File: src/rtl/rf_write_arbiter.sv
// Register-file write-port arbiter: WB has priority, LU results queue in a FIFO with WAW kill.
// Define RF_ARB_STATS_EN to add the stall_cnt/drop_cnt saturating statistics outputs.
module rf_write_arbiter #(
    parameter int DEPTH = 4,
    parameter int CNT_W = 16
) (
    input  logic             clk,
    input  logic             rst,
    input  logic             wb_en,
    input  logic [3:0]       wb_dest,
    input  logic [31:0]      wb_value,
    input  logic             lu_iss_en,
    input  logic [3:0]       lu_iss_dest,
    input  logic             lu_valid,
    output logic             lu_ready,
    input  logic [3:0]       lu_dest,
    input  logic [31:0]      lu_value,
    output logic             rf_wr_en,
    output logic [3:0]       rf_wr_dest,
    output logic [31:0]      rf_wr_value,
    output logic [14:0]      busy
`ifdef RF_ARB_STATS_EN
    ,
    output logic [CNT_W-1:0] stall_cnt,
    output logic [CNT_W-1:0] drop_cnt
`endif
);

    localparam int PTR_W = $clog2(DEPTH);
    localparam logic [3:0] PC = 4'd15;

    logic [3:0]       q_dest  [DEPTH];
    logic [31:0]      q_value [DEPTH];
    logic [DEPTH-1:0] q_vld;
    logic [PTR_W-1:0] rd_ptr, wr_ptr;
    logic [PTR_W:0]   count;
    logic [15:0]      busy_q, kill_q;
    logic [15:0]      busy_d, kill_d;

    logic wb_act, accept, push, push_vld, pop, head_vld, waw, kill_set;
    logic [DEPTH-1:0] hit;
    logic [PTR_W-1:0] offs;

    assign lu_ready = count < (PTR_W+1)'(DEPTH);
    assign busy     = busy_q[14:0];
    assign head_vld = q_vld[rd_ptr];

    always_comb begin
        wb_act   = wb_en && (wb_dest != PC);
        accept   = lu_valid && lu_ready;
        push     = accept && (lu_dest != PC);
        push_vld = !kill_q[lu_dest] && !(wb_act && (wb_dest == lu_dest));
        pop      = !wb_en && (count != '0);
        waw      = wb_act && busy_q[wb_dest];
        hit      = '0;
        offs     = '0;
        // Only occupied slots (distance from head below count) take part in the kill search
        for (int i = 0; i < DEPTH; i++) begin
            offs   = PTR_W'(i) - rd_ptr;
            hit[i] = ({1'b0, offs} < count) && (q_dest[i] == wb_dest);
        end
        kill_set = waw && !(|hit) && !(push && (lu_dest == wb_dest));

        busy_d = busy_q;
        if (pop)
            busy_d[q_dest[rd_ptr]] = 1'b0;
        if (lu_iss_en && (lu_iss_dest != PC))
            busy_d[lu_iss_dest] = 1'b1;
        busy_d[15] = 1'b0;

        kill_d = kill_q;
        if (push)
            kill_d[lu_dest] = 1'b0;
        if (kill_set)
            kill_d[wb_dest] = 1'b1;
        kill_d[15] = 1'b0;
    end

    always_ff @(posedge clk) begin
        if (!rst) begin
            rf_wr_en    <= 1'b0;
            rf_wr_dest  <= '0;
            rf_wr_value <= '0;
            busy_q      <= '0;
            kill_q      <= '0;
            q_vld       <= '0;
            rd_ptr      <= '0;
            wr_ptr      <= '0;
            count       <= '0;
        end else begin
            busy_q <= busy_d;
            kill_q <= kill_d;

            if (wb_act) begin
                rf_wr_en    <= 1'b1;
                rf_wr_dest  <= wb_dest;
                rf_wr_value <= wb_value;
            end else if (pop && head_vld) begin
                rf_wr_en    <= 1'b1;
                rf_wr_dest  <= q_dest[rd_ptr];
                rf_wr_value <= q_value[rd_ptr];
            end else begin
                rf_wr_en    <= 1'b0;
            end

            if (waw) begin
                for (int i = 0; i < DEPTH; i++)
                    if (hit[i])
                        q_vld[i] <= 1'b0;
            end
            // The write slot is never occupied while pushing, so it cannot collide with the kill
            if (push) begin
                q_dest[wr_ptr]  <= lu_dest;
                q_value[wr_ptr] <= lu_value;
                q_vld[wr_ptr]   <= push_vld;
                wr_ptr          <= wr_ptr + 1'b1;
            end
            if (pop)
                rd_ptr <= rd_ptr + 1'b1;

            case ({push, pop})
                2'b10:   count <= count + 1'b1;
                2'b01:   count <= count - 1'b1;
                default: count <= count;
            endcase
        end
    end

`ifdef RF_ARB_STATS_EN
    always_ff @(posedge clk) begin
        if (!rst) begin
            stall_cnt <= '0;
            drop_cnt  <= '0;
        end else begin
            if ((count != '0) && head_vld && wb_en && (stall_cnt != '1))
                stall_cnt <= stall_cnt + 1'b1;
            if (pop && !head_vld && (drop_cnt != '1))
                drop_cnt <= drop_cnt + 1'b1;
        end
    end
`endif

endmodule
File: config.mk
export PLATFORM = ihp-sg13g2
export DESIGN_NAME = rf_write_arbiter
export DESIGN_NICKNAME = d
export VERILOG_FILES = /design/src/rtl/rf_write_arbiter.sv
export SDC_FILE = /design/constraint.sdc
export NUM_CORES = 1
export LEC_CHECK = 0
export BUFFER_PORTS_ARGS = -buffer_cell sg13g2_buf_4
export CORE_MARGIN = 25
export CORE_UTILIZATION = 40
export CTS_BUF_LIST = sg13g2_buf_2 sg13g2_buf_4 sg13g2_buf_8
export CTS_CLUSTER_DIAMETER = 30
export DETAILED_ROUTE_END_ITERATION = 7
export PLACE_DENSITY_LB_ADDON = 0.15
export SLEW_MARGIN = 10
export SYNTH_ARGS = -nofsm -noshare
export SYNTH_HDL_FRONTEND = slang
export SYNTH_SLANG_ARGS = --single-unit
File: constraint.sdc
create_clock -name clk -period 1.6 [get_ports clk]
set_input_delay 0.08 -clock clk [delete_from_list [all_inputs] [get_ports clk]]
set_output_delay 0.08 -clock clk [all_outputs]
set_load 0.02 [all_outputs]
File: ihp-sg13g2_excerpts/config.mk
# Some lines of ihp-sg13g2/config.mk
# The design's config.mk overrides what is set with ?=.
export DONT_USE_CELLS += \
sg13g2_lgcp_1 \
sg13g2_sighold \
sg13g2_slgcp_1 \
sg13g2_dfrbp_2
export IO_PLACER_V ?= Metal2
export IO_PLACER_H ?= Metal3
export MIN_ROUTING_LAYER    ?= Metal2
export MAX_ROUTING_LAYER    ?= Metal5
File: ihp-sg13g2_excerpts/tech.lef
# Some lines of ihp-sg13g2/lef/sg13g2_tech.lef
LAYER Metal1
  TYPE ROUTING ;
  DIRECTION HORIZONTAL ;
  PITCH 0.42 ;
  WIDTH 0.16 ;
END Metal1
LAYER Metal2
  TYPE ROUTING ;
  DIRECTION VERTICAL ;
  PITCH 0.48 ;
  WIDTH 0.20 ;
END Metal2
LAYER Metal3
  TYPE ROUTING ;
  DIRECTION HORIZONTAL ;
  PITCH 0.42 ;
  WIDTH 0.20 ;
END Metal3
LAYER Metal4
  TYPE ROUTING ;
  DIRECTION VERTICAL ;
  PITCH 0.48 ;
  WIDTH 0.20 ;
END Metal4
LAYER Metal5
  TYPE ROUTING ;
  DIRECTION HORIZONTAL ;
  PITCH 0.42 ;
  WIDTH 0.20 ;
END Metal5
# Some lines of ihp-sg13g2/lef/sg13g2_stdcell.lef
SITE CoreSite
  CLASS CORE ;
  SIZE 0.48 BY 3.78 ;
END CoreSite
File: ihp-sg13g2_excerpts/setRC.tcl
# Some lines of ihp-sg13g2/setRC.tcl
# kohm/um and pF/um, for estimates until the routed wires are extracted.
set_layer_rc -layer Metal2 -resistance 2.53519E-03 -capacitance 1.69121E-04
set_layer_rc -layer Metal3 -resistance 1.54329E-03 -capacitance 1.82832E-04
set_layer_rc -layer Metal4 -resistance 6.31424E-04 -capacitance 1.66454E-04
set_layer_rc -layer Metal5 -resistance 6.84051E-04 -capacitance 8.57431E-05
set_wire_rc -signal -resistance 2.07259E-03 -capacitance 1.73072E-04
set_wire_rc -clock -resistance 2.48603E-03 -capacitance 1.44812E-04
File: ihp-sg13g2_excerpts/cells.lib
/* Parts of the Liberty data used for synthesis and timing (excerpt, values as in the source).
   Cells: for some kinds of gate, the type with the most total area after synthesis. Some cells of
   the worst setup path after layout are included. Delay tables are given for some arcs of that
   path, cut to the rows and columns near its slews and loads. Where several tables fit an arc's
   edges, the slowest sets its delay; tables that set no delay on this path are left out. The other
   tables are samples, cut to their first index points. Other cells, attributes and tables are
   omitted. */
/* ihp-sg13g2/lib/sg13g2_stdcell_typ_1p20V_25C.lib */
library (sg13g2_stdcell_typ_1p20V_25C) {
  delay_model : table_lookup;
  capacitive_load_unit (1,pf);
  leakage_power_unit : "1pW";
  time_unit : "1ns";
  voltage_unit : "1V";
  input_threshold_pct_fall : 50;
  input_threshold_pct_rise : 50;
  nom_temperature : 25;
  nom_voltage : 1.2;
  output_threshold_pct_fall : 50;
  output_threshold_pct_rise : 50;
  slew_lower_threshold_pct_fall : 20;
  slew_lower_threshold_pct_rise : 20;
  slew_upper_threshold_pct_fall : 80;
  slew_upper_threshold_pct_rise : 80;
  operating_conditions (sg13g2_stdcell_typ_1p20V_25C) {
    process : 1;
    temperature : 25;
    voltage : 1.2;
  }
  lu_table_template (TIMING_DELAY_7x7ds1) {
    variable_1 : input_net_transition;
    variable_2 : total_output_net_capacitance;
  }
  power_lut_template (passive_POWER_7x1ds1) {
    variable_1 : input_transition_time;
  }
  cell (sg13g2_a21o_1) {
    area : 12.7008;
    pin (X) {
      direction : "output";
      function : "((A1*A2)+B1)";
      max_capacitance : 0.3;
      timing () {
        related_pin : "A2";
        timing_sense : positive_unate;
        timing_type : combinational;
        when : "!B1";
        cell_rise (TIMING_DELAY_7x7ds1) {
          index_1 ("0.0186, 0.0966");
          index_2 ("0.001, 0.0234");
          values ( \
            "0.0846909, 0.155278", \
            "0.117911, 0.188922" \
          );
        }
      }
    }
    pin (A1) {
      direction : "input";
      capacitance : 0.00271758;
    }
    pin (A2) {
      direction : "input";
      capacitance : 0.00280734;
    }
    pin (B1) {
      direction : "input";
      capacitance : 0.00263163;
    }
  }
  cell (sg13g2_and2_1) {
    area : 9.072;
    pin (X) {
      direction : "output";
      function : "(A*B)";
      max_capacitance : 0.3;
      timing () {
        related_pin : "B";
        timing_sense : positive_unate;
        timing_type : combinational;
        cell_fall (TIMING_DELAY_7x7ds1) {
          index_1 ("0.174, 0.3294");
          index_2 ("0.001, 0.0234, 0.039");
          values ( \
            "0.120862, 0.179861, 0.215178", \
            "0.154212, 0.216689, 0.252002" \
          );
        }
      }
    }
    pin (A) {
      direction : "input";
      capacitance : 0.00254256;
    }
    pin (B) {
      direction : "input";
      capacitance : 0.00253612;
    }
  }
  cell (sg13g2_buf_4) {
    area : 14.5152;
    pin (X) {
      direction : "output";
      function : "A";
      max_capacitance : 1.2;
      timing () {
        related_pin : "A";
        timing_sense : positive_unate;
        timing_type : combinational;
        cell_rise (TIMING_DELAY_7x7ds1) {
          index_1 ("0.0186, 0.0966, 0.174, 0.3294");
          index_2 ("0.001, 0.0936");
          values ( \
            "0.0708627, 0.146472", \
            "0.112562, 0.189354", \
            "0.142069, 0.221334", \
            "0.186016, 0.270647" \
          );
        }
      }
    }
    pin (A) {
      direction : "input";
      capacitance : 0.00370215;
    }
  }
  cell (sg13g2_dfrbpq_1) {
    area : 48.9888;
    cell_leakage_power : 510.516;
    pin (Q) {
      direction : "output";
      function : "IQ";
      max_capacitance : 0.3;
    }
    pin (CLK) {
      direction : "input";
      capacitance : 0.00276968;
      internal_power () {
        rise_power (passive_POWER_7x1ds1) {
          index_1 ("0.0186, 0.0966, 0.174");
          values ( \
            "0.0110468, 0.0106605, 0.0106869" \
          );
        }
      }
    }
    pin (D) {
      direction : "input";
      capacitance : 0.00141962;
    }
    pin (RESET_B) {
      direction : "input";
      capacitance : 0.00508666;
    }
    ff (IQ,IQN) {
      clear : "RESET_B'";
      clocked_on : "CLK";
      next_state : "D";
    }
  }
  cell (sg13g2_dlygate4sd3_1) {
    area : 16.3296;
    pin (X) {
      direction : "output";
      function : "A";
      max_capacitance : 0.3;
      timing () {
        related_pin : "A";
        timing_sense : positive_unate;
        timing_type : combinational;
        cell_rise (TIMING_DELAY_7x7ds1) {
          index_1 ("0.0186, 0.0966");
          index_2 ("0.001, 0.0234");
          values ( \
            "0.345051, 0.422955", \
            "0.385669, 0.463611" \
          );
        }
      }
    }
    pin (A) {
      direction : "input";
      capacitance : 0.00150175;
    }
  }
  cell (sg13g2_mux2_1) {
    area : 18.144;
    cell_leakage_power : 246.339;
    pin (X) {
      direction : "output";
      function : "(!S*A0)+(S*A1)";
      max_capacitance : 0.3;
    }
    pin (A0) {
      direction : "input";
      capacitance : 0.00278055;
    }
    pin (A1) {
      direction : "input";
      capacitance : 0.00288461;
    }
    pin (S) {
      direction : "input";
      capacitance : 0.00505031;
    }
  }
  cell (sg13g2_nand4_1) {
    area : 10.8864;
    pin (Y) {
      direction : "output";
      function : "!(A*B*C*D)";
      max_capacitance : 0.3;
      timing () {
        related_pin : "D";
        timing_sense : negative_unate;
        timing_type : combinational;
        cell_fall (TIMING_DELAY_7x7ds1) {
          index_1 ("0.0186, 0.0966, 0.174");
          index_2 ("0.001, 0.0234");
          values ( \
            "0.0829563, 0.26089", \
            "0.108794, 0.289985", \
            "0.1265, 0.313436" \
          );
        }
      }
    }
    pin (A) {
      direction : "input";
      capacitance : 0.00287103;
    }
    pin (B) {
      direction : "input";
      capacitance : 0.00301034;
    }
    pin (C) {
      direction : "input";
      capacitance : 0.00302907;
    }
    pin (D) {
      direction : "input";
      capacitance : 0.00299934;
    }
  }
  cell (sg13g2_nor2_1) {
    area : 7.2576;
    cell_leakage_power : 82.9235;
    pin (Y) {
      direction : "output";
      function : "!(A+B)";
      max_capacitance : 0.3;
    }
    pin (A) {
      direction : "input";
      capacitance : 0.00304068;
    }
    pin (B) {
      direction : "input";
      capacitance : 0.00291906;
    }
  }
}
# Word-level counts from Yosys, hierarchy flattened
# Memories as Yosys holds them, arrays and structs flattened. A register that Yosys moved wholly into a read port is not among the register bits.
# Cells that the tools add are included.
[op_classes]
muxes = 42
n_lt_le_gt_ge = 16
n_div = 0
multipliers = 0
add_sub_neg = 8
reduce_logical = 30
n_shift = 0
bitwise = 6
eq_ne = 11
[op_table]
columns = ["cell", "n"]
rows = [
  ["$mux 32", 2],
  ["$mux 15", 4],
  ["$and 15x15->15", 2],
  ["$not 15->15", 2],
  ["$or 15x15->15", 2],
  ["$eq 4x4->1", 6],
  ["$logic_and 1x1->1", 21],
  ["$lt 4x5->1 const B", 4],
  ["$mux 4", 5],
  ["$mux 1", 17],
  ["$demux 1 s4", 4],
  ["$ge 4x1->1 const B", 4],
  ["$lt 2x3->1", 4],
  ["$ne 4x4->1 const B", 3],
  ["$bmux 1 s4", 2],
  ["$mux 2", 4],
  ["$lt 2x3->1 const B", 2],
  ["$pmux 3 s2", 1],
  ["$logic_not 1->1", 5],
  ["$add 2x1->2 const B", 2],
  ["$bwmux 4", 1],
  ["$reduce_bool 2->1", 2],
  ["$reduce_or 4->1", 1],
  ["$sub 1x2->2 const A", 2],
  ["other kinds (10)", 11],
]
[totals]
latchBits = 0
n_memories = 2
ram_bits = 144
word_cells = 124
rom_bits = 0
register_bits = 78
[mem_list]
columns = ["memory", "words", "word_bits", "read_ports", "rd_ports_with_merged_regs", "wr", "line", "source"]
rows = [
  ["q_value", 4, 32, 1, 1, 1, "33", "logic [31:0] q_value [DEPTH];"],
  ["q_dest", 4, 4, 5, 1, 1, "32", "logic [3:0] q_dest [DEPTH];"],
]

# Logic depth before layout (Yosys ltp)
[logic_depth]
ltp_word = 9
mapped_depth = 10
mapped_depth_nobuf = 5

# Least setup slack after synthesis
# OpenSTA, ideal clock, no wires.
[synth_timing]
kind = "reg2reg"
start = "register busy_q[6]"
end = "register kill_q[10]"
required_time_ns = 1.484
arrival_time_ns = 1.178
synth_period_minus_slack_ns = 1.295
path_buffers = 3
slack_ns = 0.305
path_stages_with_launch = 9
setup_time_ns = 0.116
path_cell_list = "dfrbpq_1 mux2_1 o21ai_1 or4_2 buf_8 a221oi_1 buf_4 buf_16 a21o_1"
[synth_via]
elab_chain_cells = 6
[synth_lines]
columns = ["item", "line", "source"]
rows = [
  ["start: declaration", "37", "logic [15:0] busy_q, kill_q;"],
  ["start signal: assignment", "91", "busy_q <= busy_d;"],
  ["$bmux 1 s4", "54", "waw = wb_act && busy_q[wb_dest];"],
  ["$mux 1 (not written as such)", "54", ""],
  ["$logic_and 1x1->1", "54", ""],
  ["$logic_and 1x1->1 (2 in a row)", "62", "kill_set = waw && !(|hit) && !(push && (lu_dest == wb_dest));"],
  ["$mux 15", "74", "if (kill_set)"],
  ["end signal: assignment", "92", "kill_q <= kill_d;"],
  ["end: declaration", "37", ""],
]
# No other way between the ends. The select of a mux whose other input is x is not followed.
# A chain may end at the register's enable or synchronous reset.

# Worst setup path after layout
[layout_timing]
start = "input lu_dest[2]"
end = "register kill_q[8]"
[layout_via]
elab_chain_cells = 9
word_cells_on_any_way = 16
classes_between = "order compare (2); eq/ne (2); mux (4); bitwise (3); reduce/logical (5)"
[layout_lines]
columns = ["item", "line", "source"]
rows = [
  ["start: declaration", "16", "input logic [3:0] lu_dest,"],
  ["$lt 4x5->1 (not written as such) / $ge 4x1->1 (equally long branches)", "73", "kill_d[lu_dest] = 1'b0;"],
  ["$logic_and 1x1->1 (not written as such)", "73", ""],
  ["$mux 1 (not written as such)", "73", ""],
  ["$demux 1 s4", "73", ""],
  ["$not 15->15 (no source line)", "--", ""],
  ["$and 15x15->15 (no source line)", "--", ""],
  ["$mux 15", "72", "if (push)"],
  ["$or 15x15->15 (no source line)", "--", ""],
  ["$mux 15 *", "74", ""],
]
# Mark *: on every way between the ends. The rest lies on a longest branch, timed or not.

# The excerpt's cells in the synthesized netlist
[synth_cell_usage]
columns = ["lib_cell", "n", "total_area_um2"]
rows = [
  ["dfrbpq_1", 224, 10973.5],
  ["mux2_1", 179, 3247.8],
  ["nor2_1", 60, 435.5],
  ["a21o_1", 17, 215.9],
  ["buf_4", 13, 188.7],
  ["nand4_1", 9, 98.0],
  ["and2_1", 10, 90.7],
  ["types not in the excerpt (33)", 418, 5412.2],
  ["total", 930, 20662.3],
]

# Slew, load and delay along the final worst setup path
# Extracted parasitics: loads include the wires, and delays are computed at the effective capacitance, not at the whole load.
[layout_launch]
kind = "in2reg"
port_arrival_ns = 0.0800
[layout_path_arcs]
columns = ["lib_cell", "pins", "edge_in_out", "wire_delay_in_ns", "in_slew_ns", "fanout", "load_cap_pF", "cell_delay_ns"]
rows = [
  ["dlygate4sd3_1", "A -> X", "rise -> rise", 0.0000, 0.0001, 1, 0.0046, 0.3479],
  ["buf_4", "A -> X", "rise -> rise", 0.0000, 0.0401, 8, 0.0530, 0.1239],
  ["nand4_1", "D -> Y", "rise -> fall", 0.0018, 0.0677, 3, 0.0162, 0.2210],
  ["and2_1", "B -> X", "fall -> fall", 0.0003, 0.2063, 5, 0.0254, 0.1918],
  ["a22oi_1", "A1 -> Y", "fall -> rise", 0.0001, 0.0870, 6, 0.0295, 0.2501],
  ["buf_4", "A -> X", "rise -> rise", 0.0005, 0.2745, 7, 0.0284, 0.1949],
  ["and3_1", "B -> X", "rise -> rise", 0.0002, 0.0538, 1, 0.0105, 0.1451],
  ["a21o_1", "A2 -> X", "rise -> rise", 0.0002, 0.0595, 1, 0.0028, 0.1079],
]
[layout_capture]
arrival_time_ns = 1.6658
required_time_ns = 1.8042
slack_ns = 0.1383

==> summary.md <==
| Metric | Value |
|---|---|
| Period utilization | 91.4% |
| Area Overhead vs Synth | 33.5% |
| Count of cell types in the netlist | 40 |
| H-Tree Depth | 4 |
| Final setup TNS | 0 ns |
| Final ANT Viol Nets | 0 |
| Post-Syn Area | 20700 um^2 |
| Full die area | 76900 um^2 |
| Area contributors post-synth | dfrbpq_1 53%, mux2_1 16%, mux4_1 7.7% |
| Clk Tree Root Cell | buf_8 |
| Die Span X | 277 um |
| First-pass GRT wire length | 63.6 mm |
| Worst path arrival time | 1.67 ns |
| Clk sinks | 224 |
| Max transition margin | 87.4% |
| Tap cell count | 0 |
| Max VDD drop | 8.68 mV |
| Post-synthesis sequential area ratio | 53.1% |
| Worst Path Required | 1.80 ns |
| Max-fanout violation count | 1 |
| TritonCTS clock tree | built |
| Rows | 59 |
| Max Clock Freq | 684 MHz |
| Fin crit period | 1.46 ns |
| Starting Density | 40.9% |
| Yosys reg bits | 224 |
| # fillers | 2730 |
| Clock Skews | 0.0198 ns |
| Lkg Pwr | 1640 nW |
| DP Wirelength | 31.7 mm |
| CP startpoint kind | input pin |
| Core area | 50500 um^2 |
| Worst skew pair latency | 0.33 ns |
| Hold/Removal Path Class | input pin to register |
| # port buffers | 133 |
| Antenna cells | 0 |
| Max Root-Sink Buffers | 3 |
| Cell taking the most area after synthesis | dfrbpq_1 |
| Total grt overflow | 0 |
| Nets | 1529 |
| DP Worst Slack | 0.0966 ns |
| Die H | 277 um |
| RSZ-0062 raised after global routing | no |
| Synthesis warning total | 1 |
| Share of cells above drive strength 1 | 20.2% |
| Slew Limit Fails | 0 |
| Worst-path clk slew | 0.03 ns |
| Worst-Margin Slew | 0.316 ns |
| Syn avg cell area | 22.2 um^2 |
| Resized Gates After CTS | 0 |
| Failing checks | max-fanout violations |
| Initial DRC count | 311 |
| Crit path kind | input pin to register |
| Total global routing track utilization | 7.12% |
| GPL Wtd Cong | 0.529 |
| Post-Syn Instances | 930 |
| Pwr/cell area | 714 nW/um^2 |
| # IOs | 134 |
| Total of max-cap violations | 0 |
| Drt pass-1 iters | 4 |
| Via count | 8055 |
| Worst setup margin | 0.138 ns |
| Endpoint class of the critical path | register |
| Wire length per cell | 27.9 um |
| Number of global-route vias before repair | 8959 |
| CP Max Fanout | 8 |
| Routed wire length | 41.8 mm |
| Final hold vios | 0 |
| DR DRC count | 0 |
| Initial antenna violation count | 0 |
| TritonCTS buffer count | 94 |
| # setup viols final | 0 |
| Largest net degree at the start of global routing | 17 |
| Outcome | finished with violations |
| Avg Vias per Cell | 5.38 |
| Power Total | 19.7 mW |
| Synth top area share | 53.1% |
-- logic make-up after synthesis --
logic type             synth area share, %
buffers and inverters                 4.90
multiplexers                          23.8
AO/OA/AOI/OAI                         4.54
flip-flops                            53.1
XOR/XNOR                              1.76
AND/OR/NAND/NOR                       11.9
other                               0.0351
-- registers in the layout, indices dropped and copies added, names as in the netlist, 2 cells and up, named ones only --
name	count
count	3
q_vld	4
rf_wr_value	32
wr_ptr	2
q_dest	16
kill_q	15
busy_q	15
rd_ptr	2
q_value	128
rf_wr_dest	4
-- layout make-up --
cell class	instances	area, um^2	share of cell area (%)
sequential	224	11000	39.8
multi-input combinational	612	8670	31.4
timing repair buffer	279	3500	12.7
clock buffer	106	2500	9.07
tie	224	1630	5.89
clock inverter	39	243	0.882
inverter	13	70.8	0.257
-- path summary, 6_finish.rpt --
check / startpoint / endpoint / slack, ns / cells past startpoint
setup reg to reg: rd_ptr[0] / rf_wr_dest[2] / 0.15 / 6
setup / recovery: lu_dest[2] / kill_q[8] / 0.14 / 8
hold / removal: wb_value[21] / rf_wr_value[21] / 0.04 / 4
hold reg to reg: q_dest[1][2] / q_dest[1][2] / 0.31 / 2
-- power breakdown --
part | internal, mW | switching (mW)
sequential | 9.22 | 0.483
combinational | 1.75 | 1.12
clock | 4.92 | 2.20
-- cell usage in the layout, fill, tap and decap left out, drive strengths merged, types with 3 or more instances in the layout --
cell type,count
xor2,16
nand3b,6
nor2b,49
a21o,17
buf,344
mux2,182
inv,52
a21oi,38
a221oi,4
a22oi,3
nand2b,5
nand4,9
or2,6
and2,10
nand2,39
nor3,41
nor2,61
tiehi,224
xnor2,9
and3,19
dfrbpq,224
dlygate4sd3,41
mux4,42
o21ai,31
nand3,13
nor4,8
-- worst max-delay path: stages --
cell,delay (ns)
dlygate4sd3_1,0.35
buf_4,0.12
nand4_1,0.22
and2_1,0.19
a22oi_1,0.25
buf_4,0.19
and3_1,0.15
a21o_1,0.11
-- routing by layer --
| metal | track usage [%] | vias up | wire length, um |
|---|---|---|---|
| Metal1 | - | 4399 | - |
| Metal3 | 12.2 | 54 | 19400 |
| Metal4 | 0 | 0 | 245 |
| Metal2 | 16.7 | 3602 | 22100 |
| Metal5 | 0 | - | 0 |
-- synth_stat cells --
| library cell | number |
|---|---|
| a21oi_1 | 37 |
| nor4_2 | 2 |
| nand4_1 | 9 |
| a221oi_1 | 4 |
| or4_1 | 1 |
| xnor2_1 | 9 |
| buf_8 | 7 |
| buf_2 | 21 |
| a21oi_2 | 1 |
| nor2b_1 | 47 |
| nand2b_1 | 4 |
| and4_2 | 1 |
| nor2b_2 | 2 |
| and2_1 | 10 |
| o21ai_1 | 31 |
| nor2_2 | 1 |
| a21o_1 | 17 |
| mux2_1 | 179 |
| nand2_1 | 39 |
| or4_2 | 1 |
| nor4_1 | 6 |
| buf_1 | 36 |
| tiehi | 1 |
| nand2b_2 | 1 |
| nor2_1 | 60 |
| nand3_1 | 13 |
| buf_4 | 13 |
| or2_1 | 2 |
| nor3_1 | 41 |
| nand3b_1 | 6 |
| and4_1 | 1 |
| inv_1 | 13 |
| or2_2 | 4 |
| buf_16 | 3 |
| and3_1 | 19 |
| mux2_2 | 3 |
| xor2_1 | 16 |
| a22oi_1 | 3 |
| mux4_1 | 42 |
| dfrbpq_1 | 224 |
-- what timing repair did --
| item | CTS | global route |
|---|---|---|
| endpoints found under the hold margin | 136 | 0 |
| hold buffers | 41 | 0 |
| setup buffers | 0 | 0 |
-- stage by stage --
stage | cells | hold slack [ns] | util, % | instance area [um^2]
3_3_place_gp | 1311 | 0.284 | 47.8 | 24200
5_1_grt | 1497 | 0.00340 | 54.6 | 27600
4_1_cts | 1497 | 0.00899 | 54.6 | 27600
3_5_place_dp | 1311 | 0.282 | 47.8 | 24200
6_report | 1497 | 0.0426 | 54.6 | 27600
2_1_floorplan | 1153 | 0.189 | - | 22300
(Power assumes the default switching activity.)
